===== config.mk =====
export PLATFORM = asap7
export DESIGN_NAME = gate_exerciser
export DESIGN_NICKNAME = d
export VERILOG_FILES = /design/src/rtl/gate_exerciser.sv
export SDC_FILE = /design/constraint.sdc
export NUM_CORES = 1
export LEC_CHECK = 0
export BUFFER_PORTS_ARGS = -buffer_cell BUFx2_ASAP7_75t_R
export CAP_MARGIN = 5
export CORE_UTILIZATION = 61
export CORNER = TC
export CTS_CLUSTER_DIAMETER = 30
export DETAILED_ROUTE_END_ITERATION = 10
export GPL_TIMING_DRIVEN = 0
export MAX_ROUTING_LAYER = M5
export PLACE_DENSITY = 0.86
export SLEW_MARGIN = 20
export SYNTH_ARGS = -nofsm -noshare
export SYNTH_HDL_FRONTEND = slang
export SYNTH_SLANG_ARGS = --single-unit
export TNS_END_PERCENT = 50

===== constraint.sdc =====
# times in ps, capacitances in fF
create_clock -name clk -period 830 [get_ports clk]
set_input_delay 124.5 -clock clk [delete_from_list [all_inputs] [get_ports clk]]
set_output_delay 124.5 -clock clk [all_outputs]
set_load 1 [all_outputs]

===== src/rtl/gate_exerciser.sv =====
// gate_exerciser: self-test sequencer for the basic-gate cell block.
// It steps in1/in2/Enable through all 8 vectors, waits a settle time, then checks the nine gate outputs.
`default_nettype none

module gate_exerciser #(
  parameter int SETTLE = 4,
  parameter int CW     = 4
) (
  input  logic       clk,
  input  logic       rst,
  input  logic       start,
  input  logic       abort,
  input  logic [8:0] obs,
  output logic       in1,
  output logic       in2,
  output logic       Enable,
  output logic       busy,
  output logic       done,
  output logic       pass,
  output logic [3:0] err_count,
  output logic [2:0] fail_vec,
  output logic [8:0] fail_mask
);

  typedef enum logic [1:0] {S_IDLE, S_SETTLE, S_CHECK, S_DONE} state_t;

  state_t        state;
  logic [2:0]    vec;
  logic [CW-1:0] cnt;
  logic          first_fail;

  logic [8:0] expected;
  logic [8:0] mask;
  logic [8:0] mism;
  logic [3:0] err_next;
  logic [2:0] vec_next;

  // Expected values come from the registered drives, which always equal vec while SETTLE/CHECK.
  always_comb begin
    expected = {~in1, ~in1, in1, in1 & in2, ~(in1 | in2), in1 ^ in2,
                ~(in1 ^ in2), ~(in1 & in2), in1 | in2};
    // notif1 floats while disabled; masking after the XOR forces those bits to 0 even if obs is X/Z.
    mask     = {Enable, 8'hFF};
    mism     = (obs ^ expected) & mask;
    err_next = err_count + {3'b000, |mism};
    vec_next = vec + 3'd1;
  end

  always_ff @(posedge clk or posedge rst) begin
    if (rst) begin
      state      <= S_IDLE;
      vec        <= 3'd0;
      cnt        <= '0;
      first_fail <= 1'b0;
      in1        <= 1'b0;
      in2        <= 1'b0;
      Enable     <= 1'b0;
      busy       <= 1'b0;
      done       <= 1'b0;
      pass       <= 1'b0;
      err_count  <= 4'd0;
      fail_vec   <= 3'd0;
      fail_mask  <= 9'd0;
    end else if (abort && (state == S_SETTLE || state == S_CHECK)) begin
      // Partial results stay visible for debug after an abort.
      state  <= S_IDLE;
      in1    <= 1'b0;
      in2    <= 1'b0;
      Enable <= 1'b0;
      busy   <= 1'b0;
      done   <= 1'b0;
      pass   <= 1'b0;
    end else begin
      case (state)
        S_IDLE, S_DONE: begin
          if (start && !abort) begin
            state      <= S_SETTLE;
            vec        <= 3'd0;
            cnt        <= '0;
            first_fail <= 1'b0;
            in1        <= 1'b0;
            in2        <= 1'b0;
            Enable     <= 1'b0;
            busy       <= 1'b1;
            done       <= 1'b0;
            pass       <= 1'b0;
            err_count  <= 4'd0;
            fail_vec   <= 3'd0;
            fail_mask  <= 9'd0;
          end
        end
        S_SETTLE: begin
          cnt <= cnt + CW'(1);
          if (cnt == CW'(SETTLE - 1)) begin
            state <= S_CHECK;
          end
        end
        S_CHECK: begin
          err_count <= err_next;
          if ((|mism) && !first_fail) begin
            first_fail <= 1'b1;
            fail_vec   <= vec;
            fail_mask  <= mism;
          end
          if (vec == 3'd7) begin
            state <= S_DONE;
            busy  <= 1'b0;
            done  <= 1'b1;
            pass  <= (err_next == 4'd0);
          end else begin
            state                <= S_SETTLE;
            vec                  <= vec_next;
            cnt                  <= '0;
            {Enable, in1, in2}   <= vec_next;
          end
        end
        default: state <= S_IDLE;
      endcase
    end
  end

endmodule

`default_nettype wire


# --- Yosys cells after proc, flatten, opt, wreduce, memory -nomap -nowiden ---
# Cells that the tools add are included.
word_totals:
  elab_cells: 96
  out_inout_bits: 22
  reg_bits: 32
  inputBits: 13
op_classes:
  n_reduce_logical: 19
  bitwise: 10
  eq_ne: 12
  n_addsub: 3
  muxes: 39
op_table:
  columns: ["cell", "n"]
  rows:
  - ["two-way mux 9 bit", 2]
  - ["case mux 9 bit (2 select lines)", 1]
  - ["two-way mux 1 bit", 15]
  - ["case mux 1 bit (2 select lines)", 7]
  - ["case mux 3 bit (2 select lines)", 2]
  - ["case mux 4 bit (3 select lines)", 1]
  - ["AND reduction 3 bit", 4]
  - ["AND 9 bit", 1]
  - ["two-way mux 3 bit", 3]
  - ["OR reduction 9 bit", 1]
  - ["XOR 9 bit", 1]
  - ["two-way mux 2 bit", 4]
  - ["two-way mux 4 bit", 2]
  - ["case mux 4 bit (2 select lines)", 1]
  - ["AND reduction 4 bit", 2]
  - ["inequality test 3 x 1 -> 1 bit, second input constant", 2]
  - ["inequality test 3 bit, second input constant", 2]
  - ["case mux 2 bit (3 select lines)", 1]
  - ["inverter 1 bit", 5]
  - ["adder 4 x 1 -> 4 bit", 1]
  - ["adder 4 x 1 -> 4 bit, second input constant", 1]
  - ["equality test 2 bit, second input constant", 2]
  - ["equality test 4 x 2 -> 1 bit, second input constant", 1]
  - ["logical NOT 4 bit", 1]
  - ["16 further kinds", 20]

# --- Depth between registers and ports, before layout ---
# Gate-level depths: netlist of run 1.
depth:
  ltp_word: 10
  mapped_depth: 9
  depth_no_buf: 7

# --- Worst setup path before layout of run 1 ---
# No wires, ideal clock.
synth_path:
  path_type: "in2reg"
  from: "input port obs[2]"
  to: "register fail_mask[5]"
  path_slack_ps: 491.5
  arrival_time_ps: 310.7
  path_stages: 8
  path_cell_list: "INVx1 > AND4x1 > OA211x2 > OR3x2 > AND2x4 > OR3x1 > BUFx6f > OAI22x1"
synth_via:
  elab_chain_len: 6
synth_lines:
  columns: ["element", "line_no", "source"]
  rows:
  - ["start: declaration", "13", "input logic [8:0] obs,"]
  - ["XOR 9 bit", "44", "mism = (obs ^ expected) & mask;"]
  - ["AND 9 bit", "44", null]
  - ["OR reduction 9 bit", "100", "if ((|mism) && !first_fail) begin"]
  - ["logical AND 1 bit", "100", null]
  - ["inequality test 2 x 1 -> 1 bit (no line)", null, null]
  - ["AND reduction 4 bit (no line)", null, null]
  - ["end signal: assignment", "103", "fail_mask <= mism;"]
  - ["end: declaration", "22", "output logic [8:0] fail_mask"]
# Every way passes these cells.
# A chain may end at the register's enable or synchronous reset.

# --- Final worst setup path of run 1 ---
layout_path:
  from: "register in2"
  to: "output port in2"
layout_rtl:
  columns: ["element", "line_no", "source"]
  rows:
  - ["start: declaration", "15", "output logic in2,"]
  - ["start signal: assignment", "114", "{Enable, in1, in2} <= vec_next;"]
# No word-level cell between the ends.

==> flow_metrics.tcl, run 1 <==
set metrics [dict create \
    postRouteWirelength_um 512 \
    grt_pass1_wl_um 839 \
    final_common_cell "BUFx2" \
    fin_crit_sh_pct 38.6 \
    final_cell_mix "42 x BUFx2, 40 x INVx1, 32 x DFFASRHQNx1, 32 x TIEHIx1, 14 x AO21x1" \
    nNetsFinal 287 \
    cts_setup_buffers 0 \
    crit_fanout 6 \
    min_path_type "flip-flop to flip-flop" \
    netlist_instances 201 \
    wl_m3_um 258 \
    post_cts_resized 0 \
    slew_viol_final 0 \
    synth.distinct_cells 37 \
    worst_pin_slew_ps 86.9 \
    stdcell_area_sq_um 34.2 \
    cp.required_ps 706 \
    timing.rr.start "in1" \
    syn-cell-area_sq_um 28.1 \
    area_growth_pct 21.7 \
    path_clk_slew_ps 31 \
    grt_max_degree 14 \
    cts_hold_buffers 0 \
    dr.pass1.iters 3 \
    htree_levels 2 \
    ys_warn_count 1 \
    slowest_stage "DFFASRHQNx1" \
    boundaryPins 35 \
    dp_hpwl_um 400 \
    min_to "fail_vec[1]" \
    die_w_um 8.79 \
    core_region_area_sq_um 43.7 \
    highest_layer "M5" \
    remaining_drc_errors 0 \
    slowest_delay_ps 90 \
    cp-end-kind "primary output" \
    synth.avg_cell_area_sq_um 0.140 \
    cts_tree "built" \
    worstSetupPathType "flip-flop to primary output" \
    slew_headroom_pct 72.8 \
    rsz0062_at_grt "false" \
    synth_seq_area_share_pct 43.1 \
    clock_sinks 32 \
    holdPathStages 1 \
    cts-buffers-inserted 5 \
    worst_ir_drop_vdd_mv 1.43 \
    gp_congestion 0.555 \
    max-cap-violations 0 \
    reg2reg_to "fail_mask[5]" \
    setup_viol 0 \
    wl_m4_um 45 \
    start_util_pct 64.3 \
    wl_per_cell_um 1.59 \
    status "finished clean" \
    ys_seq_elements 32 \
    fin_crit_ps 320 \
    overflow 0 \
    grt_pass1_vias 1864 \
    clock_skew_ps 5.08 \
    drt-vias-per-instance 6.26 \
    diodes 0 \
    die_h_um 8.79 \
    clock-root-buffer "BUFx2" \
    max-clock-path-buffers 2 \
    rrSetupSlack_ps 515 \
    max_freq_ghz 3.12 \
    vias 2015 \
    startpoint_type "flip-flop" \
    port-buffer-count 33 \
    hold-worst-slack_ps 56.2 \
    drtIter0Drc 31 \
    clk_latency_ps 52 \
    placed_area_sq_um 33.6 \
    path_cells "INVx1, BUFx2" \
    row_count 24 \
    reg2reg_depth 9 \
    worstPathArrival_ps 196 \
    grt.total_usage_pct 11.1 \
    drive_gt1_share_pct 31.4 \
    power.leakage_uw 0.0243 \
    die-area_sq_um 77.3 \
    min_from "fail_vec[1]" \
    wl_m2_um 192 \
    postRouteAntennaNets 0 \
    hold_viol 0 \
    setup_tns_ps 0 \
    p_per_area_nw_per_um2 6520 \
]
==> cells in the mapped netlist (all sizes together) <==
cell type / number / share of area, %
INV: 41 / 6.7
DFFASRHQN: 32 / 43
AO21: 14 / 4.4
AND2: 11 / 3.6
OR3: 10 / 3.2
AO32: 9 / 3.7
BUF: 9 / 3.6
XNOR2: 9 / 5.2
NAND2: 8 / 2.7
AND3: 7 / 2.6
AOI21: 7 / 2.9
OAI21: 7 / 2.9
AND4: 5 / 1.9
NOR2: 5 / 1.6
OA21: 5 / 1.8
OAI22: 5 / 2.6
AND5: 3 / 1.2
OR4: 3 / 1.1
XOR2: 3 / 1.7
OR2: 2 / 0.62
AO221: 1 / 0.52
AOI221: 1 / 0.73
AOI22: 1 / 0.52
NOR3: 1 / 0.57
OA211: 1 / 0.41
TIEHI: 1 / 0.16
==> registers in the layout, indices dropped and copies added, names as in the netlist <==
signal and flops:
fail_mask 9, cnt 4, err_count 4, fail_vec 3, vec 3, state 2
Enable 1, busy 1, done 1, first_fail 1, in1 1, in2 1
pass 1
==> final cells by class <==
cell class	instances	area, sq um
multi-input combinational	118	13.0
clock buffer	6	0.569
tap	48	1.40
inverter	41	1.90
clock inverter	1	0.0875
timing repair buffer	35	2.70
buffer	9	1.02
sequential	32	12.1
tie	32	1.40
fill	225	9.49
==> worst max path at each step <==
stage | start | to | slack [ps] | depth (start not counted)
floorplan | obs[2] | fail_mask[5] | 492 | 8
global placement | obs[2] | fail_vec[0] | 463 | 9
detailed placement | obs[2] | fail_vec[0] | 462 | 9
CTS | in2 | in2 | 510 | 2
global route | in2 | in2 | 502 | 2
finish | in2 | in2 | 510 | 2
==> worst max-delay path, delay by kind of cell (launching register included) <==
family	cells	cell delay, ps
flops	1	90
buf+inv	2	54
==> cell families (layout without fill, tap and decap cells) <==
logic type | count (synthesis) | in the layout | synth area share, %
flip-flops | 32 | 32 | 43.1
XOR/XNOR | 12 | 12 | 6.89
AO/OA/AOI/OAI | 51 | 51 | 20.5
buffers and inverters | 50 | 92 | 10.4
other | 1 | 32 | 0.155
AND/OR/NAND/NOR | 55 | 55 | 19.0
==> layer usage <==
metal	track usage [%]	vias to the layer above
M1	-	785
M6	-	0
M4	2.95	22
M3	18.1	115
M7	-	-
M5	2.24	0
M2	18.1	1093
==> where the power goes <==
| part | leakage, uW | internal (uW) | switching, uW | total, uW |
|---|---|---|---|---|
| logic | 0.0186 | 56.7 | 63.3 | 120 |
| clock network | 0.000750 | 11.7 | 15.8 | 27.6 |
| registers | 0.00488 | 62.1 | 13.6 | 75.7 |
==> metrics by stage <==
step	util [%]	std cells	setup WS (ps)	total power [uW]
after floorplan	-	232	492	171
after global placement	76.1	313	463	194
after detailed placement	76.8	315	462	197
after CTS	78.3	322	510	223
after global routing	78.3	322	502	232
final	78.3	322	510	223
(Power assumes the default switching activity.)
==> inputs of run 2 (changes only) <==
Settings changed: CORE_UTILIZATION 61 to 57, PLACE_DENSITY 0.86 to 0.81.
Clock period 830 ps to 300 ps, I/O delays scaled along.
==> run 2 against run 1 <==
Effect of this change: the flow now finishes with violations (setup timing); wire length fell by 3.9%; flip-flop and latch count unchanged; clock power rose to 2.8 times the previous value; non-clock buffer count grew 3; global-route usage down 0.63 points; die area is 5.4% higher; combinational power rose to 2.8 times the previous value; sequential power increased to 2.7 times the previous value; largest cell class unchanged; highest routed layer unchanged.
==> flow_metrics.tcl, run 2 (same netlist as run 1, synthesis figures left out) <==
set metrics [dict create \
    reg2reg_depth 7 \
    slowest_stage "DFFASRHQNx1" \
    p_per_area_nw_per_um2 18000 \
    wl_m3_um 240 \
    path_cells "NOR2x1, AND5x1, OR3x2, AND2x4, OR3x1, BUFx6f, OAI22x1" \
    fin_crit_ps 306 \
    overflow 0 \
    wl_m2_um 189 \
    sequentialPowerShare_pct 33.4 \
    fin_cells 327 \
    htree_levels 2 \
    cp.required_ps 331 \
    wl_m4_um 48 \
    vias 2010 \
    reg2reg_to "fail_mask[5]" \
    clock_sinks 32 \
    final_common_cell "BUFx2" \
    regArea_sq_um 12.1 \
    postRouteWirelength_um 492 \
    pwr-share-clk_pct 12.2 \
    diodes 0 \
    grt_busiest_layer "M2" \
    startpoint_type "flip-flop" \
    timing.rr.start "in2" \
    failed_checks "setup timing" \
    hold_viol 0 \
    largest_registers "fail_mask: 9 flops, cnt: 4 flops, err_count: 4 flops" \
    stdcell_area_sq_um 34.6 \
    core_region_area_sq_um 47.0 \
    cts_tree "built" \
    min_path_type "input pin to async pin" \
    grt_pass1_vias 1886 \
    slowest_delay_ps 85 \
    max-cap-violations 0 \
    cp-end-kind "flip-flop" \
    slew_viol_final 0 \
    drtIter0Drc 28 \
    boundaryPins 35 \
    crit_fanout 6 \
    nNetsFinal 290 \
    start_util_pct 59.8 \
    largest_reg_flops 9 \
    fin_crit_sh_pct 102 \
    cp_num_buf_inv 1 \
    switching_share_pct 41.1 \
    worst_pin_slew_ps 86.3 \
    row_count 25 \
    gp_congestion 0.550 \
    power_uw 622 \
    cp_top_family "simple AND/OR/NAND/NOR gates" \
    final_cell_mix "41 x BUFx2, 39 x INVx1, 32 x DFFASRHQNx1, 32 x TIEHIx1, 14 x AO21x1" \
    slew_headroom_pct 73.0 \
    worstPathArrival_ps 337 \
    multi_input_area_sq_um 13.1 \
    power.leakage_uw 0.0249 \
    max_freq_ghz 3.27 \
    dr.pass1.iters 3 \
    path_clk_slew_ps 31 \
    rrSetupSlack_ps -6 \
    clock_skew_ps 4.62 \
    drt-vias-per-instance 6.15 \
    internal_power_uw 367 \
    critPathLaunch "in2" \
    wl_per_cell_um 1.50 \
    die_h_um 9.03 \
    die_w_um 9.03 \
    clock-root-buffer "BUFx2" \
    max-clock-path-buffers 2 \
    fillerInstances 275 \
    remaining_drc_errors 0 \
    cts-buffers-inserted 5 \
    status "complete, but fails checks" \
    worst_ir_drop_vdd_mv 3.93 \
    cts_hold_buffers 0 \
    clk_latency_ps 51 \
    rsz0062_at_grt "true" \
    postRouteAntennaNets 0 \
    dp_cells 317 \
    finalWorstSetupSlack_ps -5.86 \
    gr-usage-m4_pct 2.19 \
    placed_area_sq_um 33.7 \
    switching_power_uw 256 \
    die-area_sq_um 81.5 \
    port-buffer-count 33 \
    area_growth_pct 23.1 \
    largest_register "fail_mask" \
    use_m3_pct 15.8 \
    drive_gt1_share_pct 32.5 \
    dp_hpwl_um 388 \
    grt_pass1_wl_um 828 \
    setup_viol 12 \
    grt_max_degree 14 \
    use_m2_pct 18.5 \
    grt.total_usage_pct 10.5 \
    combPwrFrac_pct 54.3 \
    worstSetupPathType "flip-flop to flip-flop" \
]
[run 2: cell count changes in the layout (fill, tap and decap cells not counted)]
cell and delta:
BUFx3 +4, AND2x2 -1, INVx2 +1, BUFx2 -1
BUFx12f -1, BUFx12 +1, AND2x4 +1, INVx1 -1
[run 2: worst max path at each step]
stage,end,slack [ps],depth (start not counted)
floorplan,fail_mask[5],1,9
global placement,fail_vec[2],-6,7
detailed placement,fail_vec[0],-7,9
CTS,fail_mask[5],-5,7
global route,fail_mask[7],-15,8
finish,fail_mask[5],-6,7
[run 2: timing repair]
| action | 4_1_cts | 5_1_grt |
|---|---|---|
| endpoints found under the setup margin | 13 | 15 |
| cloned | 0 | 0 |
| setup buffers | 3 | 0 |
| pin swaps | 6 | 3 |
| resized for setup | 2 | 2 |
[run 2: power by group through the flow]
stage	clock (uW)	combinational, uW	sequential (uW)
floorplan	0	267	208
global placement	0	325	212
detailed placement	0	330	212
CTS	77.3	337	208
global route	80.3	355	211
finish	76.1	338	208
[run 2: through the flow]
step / worst slack, ps / utilization, % / setup TNS (ps) / hold slack [ps]
2_1_floorplan: 1.11 / - / 0 / 55.0
3_3_place_gp: -6.48 / 70.9 / -47.8 / 57.4
3_5_place_dp: -7.45 / 71.6 / -69.0 / 57.2
4_1_cts: -5.44 / 73.6 / -30.8 / 5.09
5_1_grt: -15.0 / 73.6 / -158 / 4.61
6_report: -5.86 / 73.6 / -31.4 / 5.62
[run 2: cell type report]
type | instances | area share (%)
buffer | 9 | 2.91
clock buffer | 6 | 1.64
clock inverter | 1 | 0.253
inverter | 41 | 5.52
multi-input combinational | 118 | 37.9
sequential | 32 | 35.0
tap | 50 | 4.21
tie | 32 | 4.04
timing repair buffer | 38 | 8.55
[run 2: per-layer routing]
metal  up-vias  part of all wire, %
M1         792                    -
M2        1084                   38
M3         116                   49
M4          18                  9.8
M5           0                  2.6
M6           0                    0
M7           -                    0
==> inputs of run 3 (changes only) <==
Settings changed: CORE_UTILIZATION 57 to 33, PLACE_DENSITY 0.81 to 0.53.
==> run 3 against run 2 <==
Effect of this change: the flow still finishes with violations (setup timing); final cell count up 5.8%; cell area rose by 2.3%; critical path type unchanged; power is 3.5% higher; clock skew rose by 0.90 ps; largest power group unchanged; non-clock buffer count grew 2; worst setup slack worse by 4.5 ps.
==> flow_metrics.tcl, run 3 (same netlist as run 1, synthesis figures left out) <==
set metrics [dict create \
    status "complete, but fails checks" \
    failed_checks "setup timing" \
    grt_max_degree 33 \
    dp_cells 331 \
    clock_skew_ps 5.52 \
    clock-root-buffer "BUFx2" \
    overflow 0 \
    row_count 33 \
    dr.pass1.iters 4 \
    start_util_pct 34.4 \
    combPwrFrac_pct 55.1 \
    fillerInstances 463 \
    pwr-share-clk_pct 13.1 \
    gp_congestion 0.525 \
    postRouteWirelength_um 538 \
    crit_fanout 5 \
    pre_cts_ws_ps -11.6 \
    wl_m4_um 47 \
    die_w_um 11.2 \
    wl_per_cell_um 1.55 \
    startpoint_type "flip-flop" \
    max-cap-violations 0 \
    worst_pin_slew_ps 142 \
    slew_headroom_pct 55.7 \
    slew_viol_final 0 \
    wl_m2_um 235 \
    switching_power_uw 259 \
    die-area_sq_um 126 \
    hold-worst-slack_ps 19.7 \
    largest_reg_flops 9 \
    p_per_area_nw_per_um2 18200 \
    path_clk_slew_ps 34 \
    highest_layer "M5" \
    clock_sinks 32 \
    cp.required_ps 331 \
    switching_share_pct 40.2 \
    max_freq_ghz 3.22 \
    final_common_cell "BUFx2" \
    grt_pass1_wl_um 885 \
    worstSetupPathType "flip-flop to flip-flop" \
    dp_hpwl_um 403 \
    rsz0062_at_grt "true" \
    path_cells "BUFx12, AND4x1, OA211x2, OR3x2, AND2x4, OR3x1, BUFx6f, OAI22x1" \
    core_region_area_sq_um 81.8 \
    fin_crit_sh_pct 103 \
    final_cell_mix "42 x BUFx2, 38 x INVx1, 32 x DFFASRHQNx1, 32 x TIEHIx1, 14 x AO21x1" \
    port-buffer-count 33 \
    grt_pass1_vias 1897 \
    postRouteAntennaNets 0 \
    largest_register "fail_mask" \
    cp_num_buf_inv 2 \
    remaining_drc_errors 0 \
    area_growth_pct 25.9 \
    clk_latency_ps 52 \
    drt-vias-per-instance 5.82 \
    grt.total_usage_pct 7.12 \
    slowest_delay_ps 74 \
    sequentialPowerShare_pct 31.8 \
    drive_gt1_share_pct 33.9 \
    largest_registers "fail_mask: 9 flops, cnt: 4 flops, err_count: 4 flops" \
    diodes 0 \
    internal_power_uw 385 \
    setup_viol 16 \
    min_path_type "input pin to flip-flop" \
    cts_tree "built" \
    slowest_stage "DFFASRHQNx1" \
    cp-end-kind "flip-flop" \
    cts_hold_buffers 0 \
    finalWorstSetupSlack_ps -10.4 \
    fin_cells 346 \
    htree_levels 2 \
    cp_top_family "simple AND/OR/NAND/NOR gates" \
    worstPathArrival_ps 341 \
    worst_ir_drop_vdd_mv 3.46 \
    max-clock-path-buffers 2 \
    drtIter0Drc 37 \
    die_h_um 11.2 \
    vias 2014 \
    power.leakage_uw 0.0256 \
    boundaryPins 35 \
    cts-buffers-inserted 5 \
    wl_m3_um 242 \
    hold_viol 0 \
    fin_crit_ps 310 \
    nNetsFinal 292 \
]
## run 3: final timing paths
kind / end / from / slack, ps / cells after the start
min in group asynchronous: state[0] / rst / 21 / 2
setup reg to reg: fail_vec[2] / in1 / -10 / 8
hold / removal: fail_mask[5] / obs[5] / 20 / 3
setup / recovery: fail_vec[2] / in1 / -10 / 8
max in group asynchronous: cnt[3] / rst / 245 / 2
hold reg to reg: fail_mask[5] / fail_mask[5] / 56 / 1
## run 3: timing repair
action,in CTS,in global routing
gates cloned,1,0
pin swaps,18,6
setup buffers,5,1
resized for setup,3,3
endpoints found under the setup margin,14,18
## run 3: power groups by stage
stage	combinational (uW)	clock, uW	sequential, uW
floorplan	267	0	208
global placement	331	0	213
detailed placement	332	0	212
CTS	347	86.8	208
global route	376	90.4	208
finish	355	84.4	205
## run 3: per-layer routing
layer / track usage [%] / vias up
M7: - / -
M5: 1.44 / 0
M4: 2.03 / 17
M6: - / 0
M1: - / 796
M2: 13.7 / 1097
M3: 9.73 / 104
## run 3: worst min-delay path, delay by kind of cell
| family | cells | cell delay (ps) |
|---|---|---|
| AO/OA/AOI/OAI | 1 | 8 |
| XOR/XNOR | 1 | 24 |
| buffers and inverters | 1 | 14 |
## run 3: cell type report
class / instances / area [sq um] / share of cell area, %
Timing Repair Buffer: 40 / 3.13 / 8.85
Clock buffer: 7 / 0.714 / 2.02
Inverter: 41 / 1.92 / 5.43
Tap cell: 66 / 1.92 / 5.43
Clock inverter: 1 / 0.0729 / 0.206
Sequential cell: 32 / 12.1 / 34.3
Buffer: 9 / 0.991 / 2.80
Multi-Input combinational cell: 118 / 13.1 / 37.1
Tie cell: 32 / 1.40 / 3.95
## run 3: per-stage QoR
step | util, % | TNS [ps] | total power [uW] | cell area [sq um]
floorplan | - | 0 | 474 | 29.5
global placement | 41.4 | -128 | 544 | 33.8
global route | 43.3 | -194 | 674 | 35.4
CTS | 43.0 | -57.6 | 642 | 35.2
finish | 43.3 | -67.8 | 644 | 35.4
detailed placement | 41.4 | -129 | 545 | 33.8
